--- config.mk ---
export PLATFORM = ihp-sg13g2
export DESIGN_NAME = fp_multiplier_flat
export DESIGN_NICKNAME = d
export VERILOG_FILES = /design/src/rtl/fp_multiplier_if.sv /design/src/rtl/fp_multiplier.sv /design/src/flat_wrapper.sv
export SDC_FILE = /design/constraint.sdc
export NUM_CORES = 1
export LEC_CHECK = 0
export BUFFER_PORTS_ARGS = -buffer_cell sg13g2_buf_4
export CAP_MARGIN = 25
export CORE_ASPECT_RATIO = 0.75
export CORE_MARGIN = 35
export CORE_UTILIZATION = 57
export CTS_CLUSTER_DIAMETER = 40
export CTS_CLUSTER_SIZE = 4
export DETAILED_ROUTE_END_ITERATION = 6
export HOLD_SLACK_MARGIN = 0.12
export PLACE_DENSITY = 0.8
export SKIP_LAST_GASP = 1
export SLEW_MARGIN = 10
export SYNTH_ARGS = -nofsm -noshare
export SYNTH_HDL_FRONTEND = slang
export SYNTH_SLANG_ARGS = --single-unit
--- constraint.sdc ---
create_clock -name clk -period 4.16 [get_ports clk]
set_clock_uncertainty 0.1 [all_clocks]
set_input_delay 0.624 -clock clk [delete_from_list [all_inputs] [get_ports clk]]
set_output_delay 0.624 -clock clk [all_outputs]
set_load 0.005 [all_outputs]
--- src/rtl/fp_multiplier_if.sv ---
// Start/busy/valid/out_reg handshake shared by the FP multiplier and divider.
interface fp_multiplier_if #(
  parameter int unsigned width = 32
);
  logic             start;
  logic [width-1:0] multiplicand;
  logic [width-1:0] multiplier;
  logic             busy;
  logic             valid;
  logic [width-1:0] out_reg;

  modport master (
    output start, multiplicand, multiplier,
    input  busy, valid, out_reg
  );

  modport slave (
    input  start, multiplicand, multiplier,
    output busy, valid, out_reg
  );
endinterface

--- src/rtl/fp_multiplier.sv ---
// Sequential IEEE-754 single-precision multiplier (24-step shift-and-add).
// Optional round-to-nearest-even in NORMALIZE: define FP_MUL_ROUND_NEAREST_EN.
// Without it, results are truncated toward zero.
module fp_multiplier #(
  parameter int unsigned width = 32,
  parameter int unsigned ITER  = 24
) (
  input  logic           clk,
  input  logic           rst,
  fp_multiplier_if.slave bus
);

  localparam int unsigned CNT_W  = 5;
  localparam int unsigned MANT_W = 24;
  localparam int unsigned PROD_W = 48;
  localparam int unsigned EXP_W  = 10;

  localparam logic [1:0] IDLE      = 2'd0;
  localparam logic [1:0] COMPUTE   = 2'd1;
  localparam logic [1:0] NORMALIZE = 2'd2;
  localparam logic [1:0] FINAL     = 2'd3;

  logic [1:0]              state;
  logic [1:0]              next_state;
  logic                    sign;
  logic [MANT_W-1:0]       mcand;
  logic [MANT_W-1:0]       mplr;
  logic [PROD_W-1:0]       product;
  logic [CNT_W-1:0]        counter;
  logic signed [EXP_W-1:0] exp_sum;
  logic signed [EXP_W-1:0] exp_r;
  logic [22:0]             frac_r;

  logic [7:0]              exp_a_c;
  logic [7:0]              exp_b_c;
  logic [22:0]             frac_a_c;
  logic [22:0]             frac_b_c;
  logic                    sign_c;
  logic                    special_c;
  logic [width-1:0]        special_res_c;
  logic [22:0]             frac_n_c;
  logic signed [EXP_W-1:0] exp_n_c;

  assign exp_a_c  = bus.multiplicand[30:23];
  assign exp_b_c  = bus.multiplier[30:23];
  assign frac_a_c = bus.multiplicand[22:0];
  assign frac_b_c = bus.multiplier[22:0];
  assign sign_c   = bus.multiplicand[31] ^ bus.multiplier[31];

  // Classify operands: NaN, inf*0, inf, zero/subnormal, in priority order
  always_comb begin
    special_c     = 1'b1;
    special_res_c = '0;
    if ((exp_a_c == 8'hFF && frac_a_c != 23'h0) || (exp_b_c == 8'hFF && frac_b_c != 23'h0)) begin
      special_res_c = width'(32'h7FC00000);
    end else if ((exp_a_c == 8'hFF && exp_b_c == 8'h00) || (exp_b_c == 8'hFF && exp_a_c == 8'h00)) begin
      special_res_c = width'(32'h7FC00000);
    end else if (exp_a_c == 8'hFF || exp_b_c == 8'hFF) begin
      special_res_c = width'({sign_c, 8'hFF, 23'h0});
    end else if (exp_a_c == 8'h00 || exp_b_c == 8'h00) begin
      special_res_c = width'({sign_c, 31'h0});
    end else begin
      special_c = 1'b0;
    end
  end

`ifdef FP_MUL_ROUND_NEAREST_EN
  logic              guard_c;
  logic              sticky_c;
  logic              round_up_c;
  logic              carry_c;
  logic [22:0]       frac_rnd_c;
`endif

  // Pick the fraction window from the product's leading one; optionally round
  always_comb begin
    frac_n_c = product[45:23];
    exp_n_c  = exp_sum;
    if (product[47]) begin
      frac_n_c = product[46:24];
      exp_n_c  = exp_sum + 10'sd1;
    end
`ifdef FP_MUL_ROUND_NEAREST_EN
    guard_c    = product[47] ? product[23] : product[22];
    sticky_c   = product[47] ? (|product[22:0]) : (|product[21:0]);
    round_up_c = guard_c & (sticky_c | frac_n_c[0]);
    {carry_c, frac_rnd_c} = {1'b0, frac_n_c} + 24'(round_up_c);
    frac_n_c = frac_rnd_c;
    if (carry_c) begin
      exp_n_c = exp_n_c + 10'sd1;
    end
`endif
  end

  // State register
  always_ff @(posedge clk or posedge rst) begin
    if (rst) begin
      state <= IDLE;
    end else begin
      state <= next_state;
    end
  end

  // Next-state logic; special cases never leave IDLE
  always_comb begin
    next_state = state;
    case (state)
      IDLE:      if (bus.start && !special_c) next_state = COMPUTE;
      COMPUTE:   if (counter == CNT_W'(ITER - 1)) next_state = NORMALIZE;
      NORMALIZE: next_state = FINAL;
      FINAL:     next_state = IDLE;
      default:   next_state = IDLE;
    endcase
  end

  // Datapath and registered handshake outputs
  always_ff @(posedge clk or posedge rst) begin
    if (rst) begin
      bus.busy    <= 1'b0;
      bus.valid   <= 1'b0;
      bus.out_reg <= '0;
      sign        <= 1'b0;
      mcand       <= '0;
      mplr        <= '0;
      product     <= '0;
      counter     <= '0;
      exp_sum     <= '0;
      exp_r       <= '0;
      frac_r      <= '0;
    end else begin
      bus.valid <= 1'b0;
      case (state)
        IDLE: begin
          if (bus.start) begin
            sign <= sign_c;
            if (special_c) begin
              bus.out_reg <= special_res_c;
              bus.valid   <= 1'b1;
            end else begin
              mcand    <= {1'b1, frac_a_c};
              mplr     <= {1'b1, frac_b_c};
              product  <= '0;
              exp_sum  <= EXP_W'(exp_a_c) + EXP_W'(exp_b_c) - 10'sd127;
              counter  <= '0;
              bus.busy <= 1'b1;
            end
          end
        end
        COMPUTE: begin
          if (mplr[0]) begin
            product <= product + (PROD_W'(mcand) << counter);
          end
          mplr    <= mplr >> 1;
          counter <= counter + CNT_W'(1);
        end
        NORMALIZE: begin
          frac_r <= frac_n_c;
          exp_r  <= exp_n_c;
        end
        FINAL: begin
          if (exp_r >= 10'sd255) begin
            bus.out_reg <= width'({sign, 8'hFF, 23'h0});
          end else if (exp_r <= 10'sd0) begin
            bus.out_reg <= width'({sign, 31'h0});
          end else begin
            bus.out_reg <= width'({sign, exp_r[7:0], frac_r});
          end
          bus.valid <= 1'b1;
          bus.busy  <= 1'b0;
        end
        default: ;
      endcase
    end
  end

endmodule

--- src/flat_wrapper.sv ---
// flat-port wrapper written by rule: the top's interface ports become plain ports
module fp_multiplier_flat 
#(
  parameter int unsigned width = 32,
  parameter int unsigned ITER  = 24
)
  (clk, rst, bus_start, bus_multiplicand, bus_multiplier, bus_busy, bus_valid, bus_out_reg);
  fp_multiplier_if #(.width(width)) bus_i ();
  input  logic clk;
  input  logic rst;
  input wire logic [$bits(bus_i.start)-1:0] bus_start;
  input wire logic [$bits(bus_i.multiplicand)-1:0] bus_multiplicand;
  input wire logic [$bits(bus_i.multiplier)-1:0] bus_multiplier;
  output wire logic [$bits(bus_i.busy)-1:0] bus_busy;
  output wire logic [$bits(bus_i.valid)-1:0] bus_valid;
  output wire logic [$bits(bus_i.out_reg)-1:0] bus_out_reg;
  assign bus_i.start = bus_start;
  assign bus_i.multiplicand = bus_multiplicand;
  assign bus_i.multiplier = bus_multiplier;
  assign bus_busy = bus_i.busy;
  assign bus_valid = bus_i.valid;
  assign bus_out_reg = bus_i.out_reg;
  fp_multiplier #(.width(width), .ITER(ITER)) u_core (.clk(clk), .rst(rst), .bus(bus_i));
endmodule
# [Word-level counts from Yosys, hierarchy flattened]
# Cells that the tools add are included.
[op_classes] n_mux=34 bitwise_logic=2 n_div=0 shifts=1 eq_ne=12 addsub=5 n_lt_le_gt_ge=2 n_reduce_logical=24 mul=0
[ops] operator="2-to-1 mux 32 bit" n=6
[ops] operator="2-to-1 mux 48 bit" n=3
[ops] operator="one-hot mux 48 bit (2 select lines)" n=1
[ops] operator="one-hot mux 32 bit (2 select lines)" n=1
[ops] operator="2-to-1 mux 31 bit" n=2
[ops] operator="adder 48 bit" n=1
[ops] operator="2-to-1 mux 24 bit" n=2
[ops] operator="one-hot mux 24 bit (2 select lines)" n=1
[ops] operator="<< shifter 24 x 5 -> 48 bit" n=1
[ops] operator="nonzero test 23 bit" n=2
[ops] operator="2-to-1 mux 23 bit" n=1
[ops] operator="== test 8 bit, second input constant" n=2
[ops] operator="zero test 8 bit" n=2
[ops] operator="AND reduction 3 bit" n=4
[ops] operator="adder 10 x 2 -> 10 bit, second input constant" n=1
[ops] operator="greater-or-equal comparator 10 x 9 -> 1 bit, second input constant" n=1
[ops] operator="less-or-equal comparator 10 x 1 -> 1 bit, second input constant" n=1
[ops] operator="2-to-1 mux 10 bit" n=1
[ops] operator="2-to-1 mux 5 bit" n=2
[ops] operator="one-hot mux 5 bit (2 select lines)" n=1
[ops] operator="subtractor 10 x 7 -> 10 bit, second input constant" n=1
[ops] operator="adder 8 x 8 -> 9 bit" n=1
[ops] operator="2-to-1 mux 1 bit" n=8
[ops] operator="inequality test 2 x 1 -> 1 bit, second input constant" n=4
[ops] operator="17 further kinds" n=30
[totals] output_inout_bits=34 romBits=0 mem_bits_rw=0 ff_bits=181 input_bits=67 n_memories=0 latchBits=0

# [Longest topological paths before layout]
# Gate-level depths: netlist (run 1).
[logic_depth] word_depth=10 ltp_mapped=29

# [Worst setup path after synthesis (run 1)]
# OpenSTA, ideal clock, no wires.
[synth_timing] path_kind="register -> register" startpoint="reg u_core.counter[2]" endpoint="reg u_core.product[47]" n_path_buf=8 required_ns=3.938 setup_slack_ns=0.854 setup_time_ns=0.122 arrival_ns=3.084 stages_incl_launch_ff=27 cell_sequence="dfrbpq_1 > buf_8 > buf_16 > mux2_2 > mux4_1 > buf_4 > mux2_1 > buf_2 > a21o_1 > buf_4 > a22oi_1 > and4_1 > buf_2 > and3_1 > nor2b_1 > a221oi_1 > buf_2 > and2_1 > nand4_1 > a22oi_1 > buf_2 > a21o_2 > nand4_1 > nand4_1 > nand4_1 > a221oi_1 > mux2_1"
[synth_between] elab_chain_cells=4
[synth_rtl] item="start: declaration" line_no="fp_multiplier.sv:29" text="logic [CNT_W-1:0] counter;"
[synth_rtl] item="start signal: assignment" line_no="fp_multiplier.sv:154" text="counter <= counter + CNT_W'(1);"
[synth_rtl] item="<< shifter 24 x 5 -> 48 bit" line_no="fp_multiplier.sv:151" text="product <= product + (PROD_W'(mcand) << counter);"
[synth_rtl] item="adder 48 bit" line_no="fp_multiplier.sv:151"
[synth_rtl] item="2-to-1 mux 48 bit" line_no="fp_multiplier.sv:150" text="if (mplr[0]) begin"
[synth_rtl] item="one-hot mux 48 bit (2 select lines)" line_no="fp_multiplier.sv:132" text="case (state)"
[synth_rtl] item="end signal: assignment" line_no="fp_multiplier.sv:151"
[synth_rtl] item="end: declaration" line_no="fp_multiplier.sv:28" text="logic [PROD_W-1:0] product;"
# Every way passes these cells. The select of a mux whose other input is x is not followed.
# A chain may end at the register's enable or synchronous reset.

# [Final worst setup path (run 1)]
[layout_timing] startpoint="reg u_core.counter[0]" endpoint="reg u_core.product[47]"
# The elaborated chain is that of the path after synthesis.

==> impl_metrics.csv, run 1 <==
group,metric,value,unit
run_status,status,"finished, violations left",
run_status,violations,"fanout limit",
cts,clk_pin_slew,0.03,ns
synthesis,synth_warnings,1,
hold_path,hold-path-cell-count,2,
route,drt_iter0_markers,839,
setup_path,critical_path_class,"reg -> reg",
setup_path,end_kind,"flip-flop",
cts,clk_latency,0.39,ns
cells_and_area,fin_area,28100,um2
setup_path,worstPathRequired,4.32,ns
synthesis,syn_nets,1865,
floorplanning,die_w,318,um
cells_and_area,multi_input_area,14500,um2
timing,max_freq,253,MHz
setup_path,cp_cell_sequence,"buf_2 -> buf_1 -> mux4_1 -> mux2_1 -> nand2_1 -> o21ai_1 -> xor2_1 -> and4_1 -> a221oi_1 -> a221oi_1 -> and2_1 -> nand4_1 -> a22oi_1 -> a21o_2 -> nand4_1 -> nand4_1 -> nand4_1 -> a221oi_1 -> mux2_1",
cells_and_area,drive_gt1_frac,0.0938,
route,drt.antenna.violating_nets,0,
place,io_buffers,100,
synthesis,syn_inst,1798,
timing,drv_fanout,1,
timing,slew_violations,0,
grt,antenna_found_initial,0,
setup_path,worst_ep_arrival_time,4.12,ns
synthesis,synth_top_cell_by_area,"dfrbpq_1",
cells_and_area,fin_cells,1886,
synthesis,synth_seq_cells,181,
floorplanning,core,44900,um2
place,dp_hpwl,44.4,mm
floorplanning,dieArea,81500,um2
place,placed_cells,1821,
grt,grt_overflow,0,
place,gp_congestion,0.571,
grt,grt_pass1_vias,13000,
cells_and_area,final_core_util,0.626,
cts,cts_num_sinks,181,
pwr,leakage,1230,nW
hold_path,hold_path_end,"u_core.frac_r[6]",
route,routedWlPerCell,29.6,um
hold_path,hold_path.class,"reg -> reg",
timing,slew_headroom,0.811,
run,maxCapViolations,0,
floorplanning,start_util,0.586,
synthesis,synth_ff_type,"dfrbpq_1",
pwr,power.density,405,nW/um2
synthesis,avgSynthCellArea,14.6,um2
place,place_ws,0.228,ns
floorplanning,rows,48,
cts,cts_tree,"built",
timing,rsz0062_at_grt,"no",
cells_and_area,register_area,8870,um2
setup_path,critPathMaxFanout,8,
setup_path,slowest_stage,"mux4_1",
cts,holdBufCountCts,0,
route,drc,0,
timing,finalCriticalPeriod,3.96,ns
timing,setup_viol_count_final,0,
cells_and_area,area_delta_synth_final,6.87,%
cells_and_area,nFillCells,2292,
setup_path,worst_setup_path_start_kind,"flip-flop",
cts,root_buffer,"buf_8",
synthesis,netlist_area,26300,um2
cells_and_area,antennaDiodeCount,0,
grt,grt_pass1_wl,87.0,mm
route,vias,13000,
route,routed_wl,55.8,mm
synthesis,synth_seq_area_share,0.337,
setup_path,rr_worst_depth,19,
timing,setup_ws,0.202,ns
setup_path,crit_top_cell,"nand4_1",
synthesis,yosysTopAreaCellShare,0.337,
setup_path,r2r_setup_slack,0.20,ns
floorplanning,tapCellCount,0,
timing,setup-tns-final,0,ns
setup_path,timing.rr.start,"u_core.counter[0]",
grt,grt_usage,0.0876,
cts,htreeDepth,5,
synthesis,synth_most_common_cell,"dfrbpq_1",
floorplanning,die_h,256,um
place,place_area,26500,um2
timing,finalHoldViolations,0,
timing,tightest_slew,0.473,ns
synthesis,synthDistinctLibCells,40,
floorplanning,io_pins,101,
cells_and_area,nNetsFinal,1944,
hold_path,worstHoldStart,"u_core.frac_r[6]",
timing,fin_crit_sh,0.951,
synthesis,synthTopCellsByArea,"dfrbpq_1 34%, mux2_1 7.2%, mux4_1 6.2%",
synthesis,netlist_top_cells_count,"181 x dfrbpq_1, 164 x nand2_1, 162 x o21ai_1",
cts,numCtsBuffers,49,
route,dr.pass1.iters,5,
setup_path,r2r-end,"u_core.product[47]",
setup_path,crit_path_max_incr_delay,0.33,ns
grt,grt_max_degree,17,
route,viasPerCell,6.89,
pwr,irDropWorstVdd,7260,uV
cells_and_area,largest_reg_flops,48,
cts,cts_buffer_depth,3,
-- power by group --
part	internal, mW	total [mW]	switching [mW]
Combinational	2.54	5.96	3.42
Sequential	3.27	3.71	0.437
Clock	1.15	1.73	0.580
Total	6.96	11.4	4.43
-- area by class of cell --
cell class,count,share of cell area
clock inverters,11,0.00213
multi-input cells,1276,0.514
clock buffers,49,0.0535
inverters,98,0.0192
repair buffers,271,0.0962
flip-flops and latches,181,0.315
-- what timing repair did --
action | 4_1_cts | 5_1_grt
setup buffers | 0 | 5
endpoints found under the setup margin | 0 | 4
gates resized for setup | 0 | 3
-- through the flow --
stage / hold slack (ns) / power (mW)
2_1_floorplan: 0.162 / 8.57
3_3_place_gp: 0.174 / 9.25
3_5_place_dp: 0.178 / 9.46
4_1_cts: 0.185 / 11.2
5_1_grt: 0.197 / 12.0
6_report: 0.183 / 11.4
-- layout by cell type (no fill, tap or decap), drive strengths merged --
cell type and count:
nand4 25, or2 12, nor2b 17, buf 320, nand3 42, nor2 139
xor2 20, xnor2 58, or3 18, mux4 43, or4 5, and3 16
nor3 38, o21ai 162, mux2 106, nand3b 12, nand2 167, a22oi 70
a21oi 156, and4 5, inv 109, a21o 32, nand2b 16, and2 67
dfrbpq 181, a221oi 28, nor4 22
-- worst max-delay path by stage --
stage / start / to / slack [ns] / cells after the start
2_1_floorplan: rst / u_core.bus.busy / 0.15 / 1
6_report: u_core.counter[0] / u_core.product[47] / 0.20 / 19
3_5_place_dp: u_core.counter[0] / u_core.product[38] / 0.23 / 20
4_1_cts: u_core.counter[0] / u_core.product[38] / 0.23 / 20
3_3_place_gp: u_core.counter[3] / u_core.product[47] / 0.43 / 21
5_1_grt: u_core.counter[1] / u_core.product[47] / 0.007 / 20
-- kinds of logic after synthesis --
kind of cell	share of synthesized area
buffers and inverters	0.114
AND/OR/NAND/NOR	0.201
XOR/XNOR	0.0430
multiplexers	0.135
flip-flops	0.337
AO/OA/AOI/OAI	0.170
-- layer usage --
layer,global-route usage,wire (um)
Metal3,0.160,27900
Metal2,0.193,25800
Metal5,0.000374,144
Metal4,0.000831,1990
-- worst max-delay path, delay by kind of cell, from the launching register on --
kind,cells,cell delay (ns)
buffers and inverters,2,0.47
XOR/XNOR,1,0.16
flip-flops,1,0.24
multiplexers,3,0.66
AND/OR/NAND/NOR,7,0.98
AO/OA/AOI/OAI,6,1.23
(Power assumes the default switching activity.)
==> inputs of run 2 (changes only) <==
CORE_ASPECT_RATIO = 1.25   (was 0.75)
==> run 2 against run 1 <==
The flow still finishes with violations (fanout limit). Largest power group unchanged. Non-clock buffer count grew 1. Maximum frequency shrank 0.11%. Total power shrank 1.0%. Global-route usage shrank 0.22 points. Sequential cell count is the same.
==> impl_metrics.csv, run 2 (synthesis gave the netlist of run 1 again) <==
group,metric,value,unit
hold_path,hold_path.class,"reg -> reg",
timing,rsz0062_at_grt,"no",
grt,grt_pass1_wl,84.8,mm
route,drc,0,
setup_path,worst_ep_arrival_time,4.12,ns
floorplanning,tapCellCount,0,
cells_and_area,antennaDiodeCount,0,
setup_path,critPathLaunch,"u_core.counter[0]",
cells_and_area,fin_area,28200,um2
pwr,leakage,1240,nW
timing,slew_violations,0,
route,drt_iter0_markers,1291,
setup_path,timing.rr.start,"u_core.counter[0]",
pwr,power.density,400,nW/um2
cts,numCtsBuffers,49,
route,vias,13400,
floorplanning,die_h,310,um
grt,grt_overflow,0,
timing,tightest_slew,0.418,ns
cts,cts_tree,"built",
route,dr.pass1.iters,5,
timing,slew_headroom,0.833,
run_status,status,"finished, violations left",
setup_path,slowest_stage,"mux4_1",
setup_path,critPathMaxFanout,8,
route,routedWlPerCell,28.9,um
timing,fin_crit_sh,0.952,
floorplanning,rows,62,
setup_path,crit_end,"u_core.product[47]",
cells_and_area,drive_gt1_frac,0.0933,
route,viasPerCell,7.12,
grt,antenna_found_initial,0,
floorplanning,start_util,0.585,
place,gp_congestion,0.558,
setup_path,worstPathRequired,4.32,ns
cts,ctsResizeCount,0,
grt,grt_usage,0.0855,
setup_path,r2r_setup_slack,0.20,ns
cts,cts_num_sinks,181,
run,maxCapViolations,0,
timing,finalCriticalPeriod,3.96,ns
place,io_buffers,100,
grt,grt_max_degree,17,
timing,max_freq,252,MHz
cells_and_area,final_core_util,0.626,
floorplanning,core,45000,um2
place,dp_hpwl,43.5,mm
floorplanning,dieArea,81300,um2
cts,clk_latency,0.38,ns
setup_path,end_kind,"flip-flop",
route,routed_wl,54.5,mm
grt,grt_pass1_vias,12700,
timing,finalHoldViolations,0,
cts,clk_pin_slew,0.03,ns
timing,drv_fanout,1,
setup_path,rr_worst_depth,19,
cells_and_area,largest_reg_flops,48,
setup_path,crit_path_max_incr_delay,0.30,ns
cts,root_buffer,"buf_8",
cells_and_area,layout_common_cells,"181 x dfrbpq_1, 165 x buf_1, 164 x nand2_1",
route,drt.antenna.violating_nets,0,
timing,setup-tns-final,0,ns
cts,cts_buffer_depth,3,
pwr,irDropWorstVdd,13200,uV
floorplanning,io_pins,101,
place,place_area,26600,um2
cells_and_area,final_common_cell,"dfrbpq_1",
setup_path,critical_path_class,"reg -> reg",
run_status,violations,"fanout limit",
setup_path,cp_cell_sequence,"inv_1 -> buf_1 -> mux4_1 -> mux2_1 -> a21o_1 -> a22oi_1 -> and4_1 -> and3_1 -> nor2b_1 -> a221oi_1 -> and2_1 -> nand4_1 -> a22oi_1 -> a21o_2 -> nand4_1 -> nand4_1 -> nand4_1 -> a221oi_1 -> mux2_1",
cells_and_area,nNetsFinal,1945,
setup_path,worst_setup_path_start_kind,"flip-flop",
setup_path,r2r-end,"u_core.product[47]",
cells_and_area,area_delta_synth_final,7.04,%
floorplanning,die_w,262,um
cts,htreeDepth,5,
setup_path,crit_top_cell,"nand4_1",
timing,setup_viol_count_final,0,
==> run 2: changes by cell type in the layout (fill, tap and decap cells not counted), sizes merged <==
cell	delta
buf	+1
==> run 2: final cells by class <==
cell class / count / area [um2]
clock buffers: 49 / 1500
clock inverters: 11 / 59.9
fillers: 2286 / 16800
inverters: 98 / 539
multi-input cells: 1276 / 14400
flip-flops and latches: 181 / 8870
repair buffers: 272 / 2760
==> run 2: through the flow <==
stage	cells	setup WS [ns]	hold slack [ns]	power, mW
2_1_floorplan	1798	0.155	0.162	8.57
3_3_place_gp	1823	0.434	0.172	9.22
3_5_place_dp	1823	0.273	0.177	9.41
4_1_cts	1883	0.266	0.185	11.2
5_1_grt	1887	0.000352	0.196	11.9
6_report	1887	0.198	0.179	11.3
==> run 2: report_power, final <==
group          total [mW]  switching, mW  internal, mW
logic                5.85           3.30          2.55
registers            3.70          0.433          3.27
clock network        1.72          0.572          1.15
total                11.3           4.31          6.97
==> run 2: metal layers <==
metal	part of all wire	global-route usage	routed length, um	vias up
Metal2	0.49	0.216	27000	6159
Metal1	-	-	-	6557
Metal5	0.0011	0	60	-
Metal4	0.084	0.00705	4590	11
Metal3	0.42	0.128	22900	715
==> run 2: worst min-delay path by stage <==
stage | from | endpoint | slack [ns] | cells after the start
2_1_floorplan | u_core.exp_sum[6] | u_core.exp_sum[6] | 0.16 | 2
4_1_cts | u_core.exp_r[9] | u_core.exp_r[9] | 0.19 | 2
3_3_place_gp | u_core.exp_sum[6] | u_core.exp_sum[6] | 0.17 | 2
5_1_grt | u_core.frac_r[18] | u_core.frac_r[18] | 0.20 | 2
6_report | u_core.exp_sum[6] | u_core.exp_sum[6] | 0.18 | 2
3_5_place_dp | u_core.exp_r[9] | u_core.exp_r[9] | 0.18 | 2
==> run 2: worst max-delay path: cells and delay by family, from the launching register on <==
kind | cells | cell delay (ns)
AND/OR/NAND/NOR | 8 | 1.16
AO/OA/AOI/OAI | 6 | 1.13
multiplexers | 3 | 0.68
buffers and inverters | 2 | 0.51
flip-flops | 1 | 0.28
==> run 2: repair_timing <==
item | in CTS | in global routing
setup buffers | 0 | 4
setup endpoints to repair | 0 | 2
hold buffers | 0 | 0
